**src/rtl/softmax_stream.sv**
```systemverilog
// rtl/softmax_stream.sv - streaming base-2 softmax with max subtraction and a restoring divider
module softmax_stream #(
  parameter int N      = 10,
  parameter int DATA_W = 8,
  parameter int EXP_W  = 16,
  parameter int OUT_W  = 8,
  parameter int SUM_W  = EXP_W + $clog2(N)
) (
  input  logic              clk,
  input  logic              rst_n,
  input  logic              in_valid,
  output logic              in_ready,
  input  logic [DATA_W-1:0] in_data,
  output logic              out_valid,
  input  logic              out_ready,
  output logic [OUT_W-1:0]  out_data,
  output logic              out_last,
  output logic              busy
);

  localparam int IDX_W = (N > 1) ? $clog2(N) : 1;
  localparam int CNT_W = (OUT_W > 1) ? $clog2(OUT_W) : 1;
  localparam int BUF_W = (DATA_W > EXP_W) ? DATA_W : EXP_W;
  localparam int NUM_W = EXP_W + OUT_W;
  localparam logic [IDX_W-1:0] LAST_IDX = IDX_W'(N - 1);
  localparam logic [CNT_W-1:0] LAST_BIT = CNT_W'(OUT_W - 1);
  localparam logic [EXP_W-1:0] E_MAX    = '1;

  typedef enum logic [1:0] {LOAD, EXP, DIV, OUT} state_t;
  state_t state, state_nxt;

  // Slot i holds the logit during LOAD/EXP and its exponential afterwards.
  logic [BUF_W-1:0] buffer [N];

  logic [IDX_W-1:0]         k;
  logic [IDX_W-1:0]         i;
  logic signed [DATA_W-1:0] m;
  logic [SUM_W-1:0]         sum;
  logic [SUM_W-1:0]         rem;
  logic [OUT_W-1:0]         num_lo;
  logic [OUT_W-1:0]         q;
  logic [CNT_W-1:0]         div_cnt;

  logic signed [DATA_W-1:0] x_in;
  logic signed [DATA_W-1:0] x_cur;
  logic [DATA_W:0]          d;
  logic [EXP_W-1:0]         e_cur;
  logic [IDX_W-1:0]         pre_idx;
  logic [EXP_W-1:0]         pre_e;
  logic [NUM_W-1:0]         pre_num;
  logic [SUM_W:0]           trial;
  logic                     trial_ge;
  logic                     in_fire;

  // Exponential of the current element and divider operand preparation.
  always_comb begin
    x_in     = signed'(in_data);
    x_cur    = signed'(buffer[i][DATA_W-1:0]);
    d        = {m[DATA_W-1], m} - {x_cur[DATA_W-1], x_cur};
    e_cur    = '0;
    if (32'(d) < 32'(EXP_W)) begin
      e_cur = E_MAX >> d;
    end
    // Next element to divide: slot 0 when leaving EXP, else the one after i.
    pre_idx  = (state == EXP || i == LAST_IDX) ? '0 : i + 1'b1;
    pre_e    = buffer[pre_idx][EXP_W-1:0];
    // e * (2^OUT_W - 1); the top EXP_W bits are already below S, so they seed
    // the remainder and only the low OUT_W bits need shifting in.
    pre_num  = {pre_e, {OUT_W{1'b0}}} - NUM_W'(pre_e);
    trial    = {rem, num_lo[OUT_W-1]};
    trial_ge = (trial >= {1'b0, sum});
  end

  // FSM next state and handshake outputs.
  always_comb begin
    state_nxt = state;
    in_ready  = 1'b0;
    out_valid = 1'b0;
    out_data  = '0;
    out_last  = 1'b0;
    busy      = 1'b1;
    case (state)
      LOAD: begin
        in_ready = 1'b1;
        busy     = (k != '0);
        if (in_valid && k == LAST_IDX) state_nxt = EXP;
      end
      EXP: begin
        if (i == LAST_IDX) state_nxt = DIV;
      end
      DIV: begin
        if (div_cnt == LAST_BIT) state_nxt = OUT;
      end
      OUT: begin
        out_valid = 1'b1;
        out_data  = q;
        out_last  = (i == LAST_IDX);
        if (out_ready) state_nxt = (i == LAST_IDX) ? LOAD : DIV;
      end
      default: state_nxt = LOAD;
    endcase
  end

  assign in_fire = in_valid && in_ready;

  // State register.
  always_ff @(posedge clk) begin
    if (!rst_n) state <= LOAD;
    else        state <= state_nxt;
  end

  // Element buffer: logits written in LOAD, replaced by exponentials in EXP.
  always_ff @(posedge clk) begin
    if (state == LOAD && in_valid) buffer[k] <= BUF_W'(in_data);
    else if (state == EXP)         buffer[i] <= BUF_W'(e_cur);
  end

  // Counters, running max, accumulator and bit-serial divider.
  always_ff @(posedge clk) begin
    if (!rst_n) begin
      k       <= '0;
      i       <= '0;
      m       <= '0;
      sum     <= '0;
      rem     <= '0;
      num_lo  <= '0;
      q       <= '0;
      div_cnt <= '0;
    end else begin
      case (state)
        LOAD: begin
          if (in_fire) begin
            if (k == '0 || x_in > m) m <= x_in;
            if (k != LAST_IDX) k <= k + 1'b1;
          end
        end
        EXP: begin
          sum <= sum + SUM_W'(e_cur);
          if (i == LAST_IDX) begin
            i       <= '0;
            rem     <= SUM_W'(pre_num[NUM_W-1:OUT_W]);
            num_lo  <= pre_num[OUT_W-1:0];
            div_cnt <= '0;
          end else begin
            i <= i + 1'b1;
          end
        end
        DIV: begin
          // The remainder stays below S, so the low SUM_W bits are exact.
          rem     <= trial_ge ? (trial[SUM_W-1:0] - sum) : trial[SUM_W-1:0];
          q       <= {q[OUT_W-2:0], trial_ge};
          num_lo  <= {num_lo[OUT_W-2:0], 1'b0};
          div_cnt <= (div_cnt == LAST_BIT) ? '0 : div_cnt + 1'b1;
        end
        OUT: begin
          if (out_ready) begin
            if (i == LAST_IDX) begin
              i   <= '0;
              k   <= '0;
              m   <= '0;
              sum <= '0;
            end else begin
              i       <= i + 1'b1;
              rem     <= SUM_W'(pre_num[NUM_W-1:OUT_W]);
              num_lo  <= pre_num[OUT_W-1:0];
              div_cnt <= '0;
            end
          end
        end
        default: ;
      endcase
    end
  end

endmodule

```
**config.mk**
```make
export PLATFORM = asap7
export DESIGN_NAME = softmax_stream
export DESIGN_NICKNAME = d
export VERILOG_FILES = /design/src/rtl/softmax_stream.sv
export SDC_FILE = /design/constraint.sdc
export NUM_CORES = 1
export LEC_CHECK = 0
export ABC_CLOCK_PERIOD_IN_PS = 1300
export BUFFER_PORTS_ARGS = -buffer_cell BUFx2_ASAP7_75t_R
export CORE_MARGIN = 1.5
export CORE_UTILIZATION = 33
export CORNER = TC
export DETAILED_ROUTE_END_ITERATION = 7
export PLACE_DENSITY_LB_ADDON = 0.08
export SLEW_MARGIN = 20
export SYNTH_ARGS = -nofsm -noshare
export SYNTH_HDL_FRONTEND = slang
export SYNTH_SLANG_ARGS = --single-unit
```
**constraint.sdc**
```tcl
# times in ps, capacitances in fF
create_clock -name clk -period 1300 [get_ports clk]
set_input_delay 65 -clock clk [delete_from_list [all_inputs] [get_ports clk]]
set_output_delay 65 -clock clk [all_outputs]
set_load 5 [all_outputs]
```
==> results of run 1 <==
## how the worst min path moves through the flow
stage | slack (ps) | startpoint | end
after floorplan | 54 | buffer[9][4]$_DFFE_PP_ | buffer[9][4]$_DFFE_PP_
after global placement | 59 | div_cnt[2]$_SDFFE_PN0P_ | div_cnt[2]$_SDFFE_PN0P_
after detailed placement | 58 | div_cnt[2]$_SDFFE_PN0P_ | div_cnt[2]$_SDFFE_PN0P_
after CTS | 10 | in_data[6] | m[6]$_SDFFE_PN0P_
after global routing | 11 | rst_n | k[1]$_SDFFE_PN0P_
final | 16 | in_data[0] | m[0]$_SDFFE_PN0P_
## layout by cell type (no fill, tap or decap), drive strengths merged, types with 2 or more instances in the layout
cell and n:
AND3 69, AOI221 2, OA222 2, AOI21 27
NOR2 136, OA31 14, AO221 22, OA21 145
AOI211 6, OAI22 22, NOR3 5, MAJ 48
OR3 36, INV 138, NAND2 148, AO211 5
OR4 10, AO21 265, AO31 12, AOI22 2
AND4 7, OR5 3, OAI21 20, AO32 13
NAND3 5, DFFHQN 241, BUF 70, XOR2 23
XNOR2 75, AO22 7, AND2 177, OR2 34
FA 8, OA22 2, OA211 106
## synth_stat cells (48+ instances only)
master    number  area, um2
AND3x1        69       6.04
OA21x2       145       14.8
BUFx2        124       9.04
AND2x2       176       15.4
MAJx2         48       6.30
NAND2x1      147       12.9
XNOR2x2       75       12.0
DFFHQNx1     241       70.3
OA211x2      106       12.4
NOR2x1       136       11.9
INVx1        133       5.82
AO21x1       264       23.1
## worst max-delay path: cells and delay by family (launching register included)
family,cells,cell delay (ps)
AOI/OAI and AO/OA,15,492
adders and majority gates,7,248
and+or+nand+nor,5,153
buffers and inverters,3,112
DFF,1,102
## power groups by stage
stage	sequential, W	combinational [W]	clock, W
finish	0.000279	0.000168	0.000215
global route	0.000279	0.000175	0.000226
CTS	0.000279	0.000168	0.000219
detailed placement	0.000286	0.000167	0
global placement	0.000286	0.000167	0
floorplan	0.000282	0.000149	0
## cell families (layout without fill, tap and decap cells)
kind of cell             after synthesis  in the layout  synth area share (%)
buffers and inverters                273            209                  6.86
XOR/XNOR                              98             98                  6.52
AND/OR/NAND/NOR                      631            631                  23.4
flip-flops                           241            241                  29.1
AO/OA/AOI/OAI                        673            673                  30.8
adder cells (fa/ha/maj)               56             56                  3.29
## state kept, by name (all words and copies together), names as in the netlist, named ones only
name / flops
num_lo: 8
sum: 20
div_cnt: 3
q: 8
k: 4
rem: 20
state: 2
i: 4
m: 8
buffer: 160
## routing by layer
metal	part of all wire [%]	track usage (%)	vias to the layer above
M1	-	-	6626
M2	46	22.6	10000
M3	46	16.9	724
M4	6.5	1.90	52
M5	1.2	0.870	0
M6	0	0	0
M7	0	0	-
## cell type report
class	count	area share, %
inverters	135	2.38
clock buffers	28	3.01
clock inverters	4	0.281
multi-input cells	1458	61.9
well taps	248	2.90
flip-flops and latches	241	28.2
repair buffers	42	1.39
## through the flow
step | total power, W | setup WS [ps] | util (%)
final | 0.000662 | 175 | 34.6
after global routing | 0.000680 | 143 | 34.6
after CTS | 0.000666 | 181 | 34.6
after detailed placement | 0.000453 | 182 | 33.4
after global placement | 0.000453 | 199 | 33.4
after floorplan | 0.000431 | 250 | -
==> qor.txt, run 1 <==
status = completed
Worst Path Max Fanout = 14
Crit Path Class = reg -> reg
I/O pins = 24
GR Util All Layers = 8.68%
Ant. Diodes = 0
sequential element share of the synthesized area = 29.1%
CTS Buf Count = 18
wire per inst = 3.12 um
largest net degree at the start of global routing = 82
Clock Power Share = 32.5%
worst skew pair latency = 94 ps
worst clock skew = 12.0 ps
WL M3 = 3100 um
Post-Syn Nets = 1992
Final setup viols = 0
Yosys reg bits = 241
Hold Violations, Final = 0
Crit path required time = 1385 ps
Via-to-Cell Ratio = 8.09
first-pass GRT wire length = 9640 um
remaining global-route overflow = 0
reg-to-reg endpoint = sum[19]$_SDFFE_PN0P_
P_int = 0.000473 W
Sw Ratio = 28.6%
Slew Limit Headroom = 42.5%
Register Area = 70.3 um2
Fmax = 889 MHz
Worst setup EP type = register
area of the multi-input gates = 154 um2
Routed WL = 6740 um
port bufs = 23
Worst path most repeated cell = OA211x2
P_sw = 0.000189 W
DRC = 0
proportion of layout cells with a drive suffix above 1 = 37.9%
CTS sink cnt = 241
worst hold stages = 3
clock slew at the register clock pins of the worst setup and hold paths = 16 ps
combinational fraction of design power = 25.4%
DRT M2 WL = 3120 um
max-cap viol count = 0
final hold slack = 16.2 ps
Fillers = 3564
Worst EP arrival = 1210 ps
core area = 722 um2
final setup TNS = 0 ps
worst-case reg-to-reg path depth = 30
Post-CTS Setup Bufs = 0
FFs w/ async S/R, synth = 0%
final cycle utilization of the critical path = 86.5%
vias post-DR = 17400
Final Max Slew Viols = 0
H-tree depth = 1
die area = 902 um2
Reg2Reg Setup Slack = 175 ps
Flop pwr share = 42.1%
CP endpoint = sum[19]$_SDFFE_PN0P_
mean area per synthesized cell = 0.122 um2
worst min-delay path class = in -> reg
Pre-Repair DR Iteration Count = 4
CTS tree = built
CTS Buffer Depth = 3
CTS root buffer = BUFx8
power per cell area = 2650 mW/mm2
# hold bufs at CTS = 0
post-route ant nets = 0
vias in the first global route = 15200
max incr delay on CP = 102 ps
Synth Flop Type = DFFHQNx1
Initial DRC Count = 409
Post-DP HPWL = 4760 um
Slew @ Worst Pin = 184 ps
Synth Cell Area = 241 um2
Layout Nets = 1916
Lkg Pwr = 253 nW
final instance area = 249 um2
RSZ-0062 raised after global routing = no
area grow syn2layout = 3.45%
Die Ht = 30.0 um
final non-filler cell total = 2156
VDD IR max = 1.45 mV
die width = 30.0 um
area of placed instances = 241 um2
synth unique cells = 44
post-CTS resize count = 0
Initial Util = 33.4%
placed insts = 2124
FP Rows = 99
cell count after synthesis = 1972
fin crit period = 1125 ps
CP startpoint kind = register
wire length on M4 = 436 um
routability cong. = 0.590
yosys warns = 1
slowest CP cell = DFFHQNx1
Power figures use the tool's default switching activity.
==> inputs of run 2 (changes only) <==
--- a/config.mk
+++ b/config.mk
@@ -7,8 +7,10 @@
 export LEC_CHECK = 0
 export ABC_CLOCK_PERIOD_IN_PS = 1300
 export BUFFER_PORTS_ARGS = -buffer_cell BUFx2_ASAP7_75t_R
+export CAP_MARGIN = 30
+export CORE_ASPECT_RATIO = 1.75
 export CORE_MARGIN = 1.5
-export CORE_UTILIZATION = 33
+export CORE_UTILIZATION = 35
 export CORNER = TC
 export DETAILED_ROUTE_END_ITERATION = 7
 export PLACE_DENSITY_LB_ADDON = 0.08
==> run 2 against run 1 <==
Effect of this change: setup slack lost 23 ps; first-iteration DRC count shrank 3.2%; final area shrank 0.22%; sequential power is essentially flat; combinational power is essentially flat; clock skew shrank 0.95 ps; clock power shrank 13%; sequential share of layout area grew 0.063 points; core utilization grew 1.8 points; global-route usage grew 0.78 points; critical path depth grew 2; worst hold slack gained 3.9 ps; largest power group unchanged.
==> qor.txt, run 2 (synthesized netlist as in run 1, its figures left out) <==
Top reg by flops = buffer (unchanged)
most common cell after layout, fill and taps aside = AO21x1 (unchanged)
HP Start = in_data[6] (was in_data[0])
CTS tree = built (unchanged)
max incr delay on CP = 100 ps (was 102 ps)
final hold slack = 20.2 ps (was 16.2 ps)
H-tree depth = 1 (unchanged)
worst clock skew = 11.0 ps (was 12.0 ps)
Routed WL = 7010 um (was 6740 um)
Post-CTS Setup Bufs = 0 (unchanged)
vias in the first global route = 15600 (was 15200)
Reg2Reg Setup Slack = 152 ps (was 175 ps)
grt M3 use = 23.5% (was 16.9%)
worst min-delay path class = in -> reg (unchanged)
first-pass GRT wire length = 9990 um (was 9640 um)
Pre-Repair DR Iteration Count = 4 (unchanged)
wire per inst = 3.24 um (was 3.12 um)
Slew Limit Headroom = 28.4% (was 42.5%)
Crit Path Class = reg -> reg (unchanged)
Worst path most repeated cell = OA211x2 (unchanged)
Initial Util = 35.2% (was 33.4%)
vias post-DR = 17300 (was 17400)
largest net degree at the start of global routing = 82 (unchanged)
reg-to-reg endpoint = sum[19]$_SDFFE_PN0P_ (unchanged)
Final setup viols = 0 (unchanged)
Slew @ Worst Pin = 229 ps (was 184 ps)
Largest register FFs = 160 (unchanged)
core area = 685 um2 (was 722 um2)
CTS sink cnt = 241 (unchanged)
Initial DRC Count = 396 (was 409)
Via-to-Cell Ratio = 8.00 (was 8.09)
FP Rows = 128 (was 99)
VDD IR max = 1.04 mV (was 1.45 mV)
post-route ant nets = 0 (unchanged)
CTS Buf Count = 16 (was 18)
clock slew at the register clock pins of the worst setup and hold paths = 18 ps (was 16 ps)
GR Util All Layers = 9.46% (was 8.68%)
status = completed (unchanged)
I/O pins = 24 (unchanged)
# hold bufs at CTS = 0 (unchanged)
max-cap viol count = 0 (unchanged)
Layout Nets = 1915 (was 1916)
power per cell area = 2540 mW/mm2 (was 2650 mW/mm2)
post-CTS resize count = 0 (unchanged)
remaining global-route overflow = 0 (unchanged)
Post-DP HPWL = 5170 um (was 4760 um)
Worst setup EP type = register (unchanged)
M2 Usage GRT = 18.0% (was 22.6%)
layer with the highest usage = M3 (was M2)
port bufs = 23 (unchanged)
worst-case reg-to-reg path depth = 32 (was 30)
hold endpoint = m[6]$_SDFFE_PN0P_ (was m[0]$_SDFFE_PN0P_)
proportion of layout cells with a drive suffix above 1 = 37.8% (was 37.9%)
Worst Path Max Fanout = 52 (was 14)
Final Max Slew Viols = 0 (unchanged)
Ant. Diodes = 0 (unchanged)
CTS Buffer Depth = 3 (unchanged)
final cycle utilization of the critical path = 88.3% (was 86.5%)
routability cong. = 0.591 (was 0.590)
Lkg Pwr = 252 nW (was 253 nW)
global-route M4 utilization = 0.872% (was 1.90%)
final setup TNS = 0 ps (unchanged)
Die Ht = 37.7 um (was 30.0 um)
Crit path required time = 1380 ps (was 1385 ps)
worst skew pair latency = 90 ps (was 94 ps)
DRC = 0 (unchanged)
CP startpoint kind = register (unchanged)
most frequent cells in the layout = AO21x1 (263), DFFHQNx1 (240), AND2x2 (176) (unchanged)
die width = 22.8 um (was 30.0 um)
Fmax = 871 MHz (was 889 MHz)
fin crit period = 1148 ps (was 1125 ps)
registers with the most flip-flops = buffer (160), rem (20), sum (20) (unchanged)
Worst EP arrival = 1227 ps (was 1210 ps)
DRT M2 WL = 2430 um (was 3120 um)
wire length on M4 = 269 um (was 436 um)
RSZ-0062 raised after global routing = no (unchanged)
die area = 862 um2 (was 902 um2)
slowest CP cell = DFFHQNx2 (was DFFHQNx1)
WL M3 = 4070 um (was 3100 um)
worst hold stages = 3 (unchanged)
CTS root buffer = BUFx8 (unchanged)
area grow syn2layout = 3.22% (was 3.45%)
Hold Violations, Final = 0 (unchanged)
[run 2: worst max path at each step]
| stage | to | slack, ps | cells after the start |
|---|---|---|---|
| finish | sum[19]$_SDFFE_PN0P_ | 152 | 32 |
| global placement | sum[15]$_SDFFE_PN0P_ | 181 | 32 |
| detailed placement | sum[15]$_SDFFE_PN0P_ | 173 | 32 |
| CTS | sum[19]$_SDFFE_PN0P_ | 166 | 32 |
| floorplan | sum[15]$_SDFFE_PN0P_ | 250 | 36 |
| global route | sum[19]$_SDFFE_PN0P_ | 119 | 32 |
[run 2: worst max-delay path: cells and delay by family, from the launching register on]
family / cells / cell delay [ps]
AOI/OAI and AO/OA: 17 / 525
adders and majority gates: 7 / 244
and+or+nand+nor: 5 / 145
DFF: 1 / 100
buffers and inverters: 3 / 89
[run 2: layout make-up]
cell class	instances	area (um2)
Timing Repair Buffer	43	3.86
Tap cell	256	7.46
Multi-Input combinational cell	1458	154
Inverter	135	5.93
Sequential cell	241	70.3
Clock inverter	5	1.08
Clock buffer	23	5.93
Fill cell	3314	436
[run 2: layer usage]
layer,up-vias,share of wire (%)
M1,6622,-
M2,9979,35
M3,609,58
M4,78,3.8
M5,0,3.4
M6,0,0
M7,-,0
[run 2: report_power, final]
part | switching [W] | internal (W)
Sequential | 0.0000188 | 0.000259
Clock | 0.0000892 | 0.0000983
Combinational | 0.0000775 | 0.0000897
[run 2: stage by stage]
stage	cell area [um2]	instances	utilization, %	setup slack (ps)	power (W)
2_1_floorplan	241	1972	-	250	0.000431
3_3_place_gp	241	2130	35.2	181	0.000451
3_5_place_dp	241	2130	35.2	173	0.000451
4_1_cts	248	2158	36.3	166	0.000636
5_1_grt	249	2161	36.3	119	0.000650
6_report	249	2161	36.3	152	0.000632
==> inputs of run 3 (changes only) <==
--- a/config.mk
+++ b/config.mk
@@ -10,10 +10,11 @@
 export CAP_MARGIN = 30
 export CORE_ASPECT_RATIO = 1.75
 export CORE_MARGIN = 1.5
-export CORE_UTILIZATION = 35
+export CORE_UTILIZATION = 60
 export CORNER = TC
 export DETAILED_ROUTE_END_ITERATION = 7
 export PLACE_DENSITY_LB_ADDON = 0.08
+export SETUP_SLACK_MARGIN = 50.0
 export SLEW_MARGIN = 20
 export SYNTH_ARGS = -nofsm -noshare
 export SYNTH_HDL_FRONTEND = slang
==> run 3 against run 2 <==
Effect of this change: combinational power hardly changed; clock power is 12% lower; sequential cell count stayed put; count of clock-buffer cells in the layout is 2 lower; final cell count is 3.3% lower; global-route usage is 3.6 points higher; critical path depth stayed put; register-to-register slack worse by 26 ps; power is 4.0% lower.
==> qor.txt, run 3 (synthesized netlist as in run 1, its figures left out) <==
status = completed (unchanged)
Layout Nets = 1908 (was 1915)
Top reg by flops = buffer (unchanged)
Slew Limit Headroom = 21.5% (was 28.4%)
port bufs = 23 (unchanged)
largest net degree at the start of global routing = 78 (was 82)
worst clock skew = 8.26 ps (was 11.0 ps)
Crit path required time = 1378 ps (was 1380 ps)
first-pass GRT wire length = 8760 um (was 9990 um)
Final setup viols = 0 (unchanged)
DRT M2 WL = 1840 um (was 2430 um)
CTS tree = built (unchanged)
RSZ-0062 raised after global routing = no (unchanged)
Hold Violations, Final = 0 (unchanged)
Pre-Repair DR Iteration Count = 4 (unchanged)
WL M3 = 3420 um (was 4070 um)
routability cong. = 0.613 (was 0.591)
Post-DP HPWL = 4360 um (was 5170 um)
registers with the most flip-flops = buffer (160), rem (20), sum (20) (unchanged)
proportion of layout cells with a drive suffix above 1 = 37.6% (was 37.8%)
reg-to-reg endpoint = sum[19]$_SDFFE_PN0P_ (unchanged)
Initial DRC Count = 392 (was 396)
Via-to-Cell Ratio = 8.31 (was 8.00)
final cycle utilization of the critical path = 90.3% (was 88.3%)
max incr delay on CP = 112 ps (was 100 ps)
DRC = 0 (unchanged)
worst-case reg-to-reg path depth = 32 (unchanged)
post-CTS resize count = 0 (unchanged)
die area = 536 um2 (was 862 um2)
VDD IR max = 1.72 mV (was 1.04 mV)
Crit Path Class = reg -> reg (unchanged)
Initial Util = 60.9% (was 35.2%)
power per cell area = 2480 mW/mm2 (was 2540 mW/mm2)
CTS root buffer = BUFx8 (unchanged)
final setup TNS = 0 ps (unchanged)
post-route ant nets = 0 (unchanged)
wire length on M4 = 467 um (was 269 um)
Fmax = 852 MHz (was 871 MHz)
I/O pins = 24 (unchanged)
# hold bufs at CTS = 0 (unchanged)
FP Rows = 97 (was 128)
Fillers = 2147 (was 3314)
max-cap viol count = 0 (unchanged)
clock slew at the register clock pins of the worst setup and hold paths = 18 ps (about the same)
slowest CP cell = DFFHQNx2 (unchanged)
Die Ht = 29.5 um (was 37.7 um)
vias in the first global route = 15700 (was 15600)
vias post-DR = 17400 (was 17300)
Post-CTS Setup Bufs = 0 (unchanged)
worst min-delay path class = in -> reg (unchanged)
Worst EP arrival = 1251 ps (was 1227 ps)
CTS Buffer Depth = 3 (unchanged)
Reg2Reg Setup Slack = 127 ps (was 152 ps)
Lkg Pwr = 249 nW (was 252 nW)
Worst path most repeated cell = OA211x2 (unchanged)
GR Util All Layers = 13.1% (was 9.46%)
Worst setup EP type = register (unchanged)
remaining global-route overflow = 0 (unchanged)
die width = 18.2 um (was 22.8 um)
Slew @ Worst Pin = 251 ps (was 229 ps)
Final Max Slew Viols = 0 (unchanged)
wire per inst = 2.86 um (was 3.24 um)
CTS sink cnt = 241 (unchanged)
CP endpoint = sum[19]$_SDFFE_PN0P_ (unchanged)
Worst Path Max Fanout = 27 (was 52)
Routed WL = 5990 um (was 7010 um)
final hold slack = 22.1 ps (was 20.2 ps)
fin crit period = 1173 ps (was 1148 ps)
Ant. Diodes = 0 (unchanged)
core area = 396 um2 (was 685 um2)
most common cell after layout, fill and taps aside = AO21x1 (unchanged)
area grow syn2layout = 1.58% (was 3.22%)
H-tree depth = 1 (unchanged)
CTS Buf Count = 14 (was 16)
worst skew pair latency = 86 ps (was 90 ps)
Largest register FFs = 160 (unchanged)
CP startpoint kind = register (unchanged)
Register Area = 70.3 um2 (unchanged)
area of the multi-input gates = 154 um2 (unchanged)
most frequent cells in the layout = AO21x1 (263), DFFHQNx1 (240), AND2x2 (176) (unchanged)
## run 3: changes by cell type in the layout (fill, tap and decap cells not counted), moves of 2 or more
cell and delta:
BUFx3 -5, BUFx2 -3, BUFx4f +3, BUFx6f +3, BUFx10 -2, BUFx16f -2
CKINVDCx5p33 -2
## run 3: area by class of cell
cell class	count	share of cell area (%)
Multi-Input combinational cell	1458	63.0
Sequential cell	241	28.7
Inverter	135	2.42
Tap cell	194	2.31
Clock buffer	21	2.11
Timing Repair Buffer	38	1.34
Clock inverter	3	0.119
## run 3: power breakdown
group / switching (W) / total, W / internal (W)
sequential: 0.0000191 / 0.000278 / 0.000259
combinational: 0.0000766 / 0.000166 / 0.0000887
clock: 0.0000811 / 0.000164 / 0.0000830
## run 3: worst min-delay path by stage
stage                                       start  cells after the start                 endpoint
after floorplan            buffer[9][4]$_DFFE_PP_                      1   buffer[9][4]$_DFFE_PP_
after global placement    div_cnt[2]$_SDFFE_PN0P_                      1  div_cnt[2]$_SDFFE_PN0P_
after detailed placement  div_cnt[2]$_SDFFE_PN0P_                      1  div_cnt[2]$_SDFFE_PN0P_
after CTS                              in_data[6]                      3        m[6]$_SDFFE_PN0P_
after global routing                   in_data[7]                      3        m[7]$_SDFFE_PN0P_
final                                  in_data[7]                      3        m[7]$_SDFFE_PN0P_
## run 3: metrics by stage
step | cell area, um2 | total power, W | worst slack [ps] | utilization [%] | cells
2_1_floorplan | 241 | 0.000431 | 250 | - | 1972
4_1_cts | 245 | 0.000606 | 138 | 61.9 | 2090
5_1_grt | 245 | 0.000620 | 105 | 61.9 | 2090
6_report | 245 | 0.000607 | 127 | 61.9 | 2090
3_3_place_gp | 239 | 0.000447 | 161 | 60.4 | 2064
3_5_place_dp | 239 | 0.000449 | 143 | 60.5 | 2066
## run 3: per-layer routing
layer | part of all wire (%) | vias up | global-route usage (%)
M1 | - | 6606 | -
M2 | 31 | 9619 | 24.8
M3 | 57 | 1008 | 32.0
M4 | 7.8 | 136 | 1.54
M5 | 4.4 | 0 | 3.97
M6 | 0 | 0 | 0
M7 | 0 | - | 0
## run 3: worst max-delay path: cells and delay by family, from the launching register on
family / cells / cell delay, ps
AOI/OAI and AO/OA: 17 / 551
buffers and inverters: 3 / 90
adders and majority gates: 7 / 247
and+or+nand+nor: 5 / 147
DFF: 1 / 112
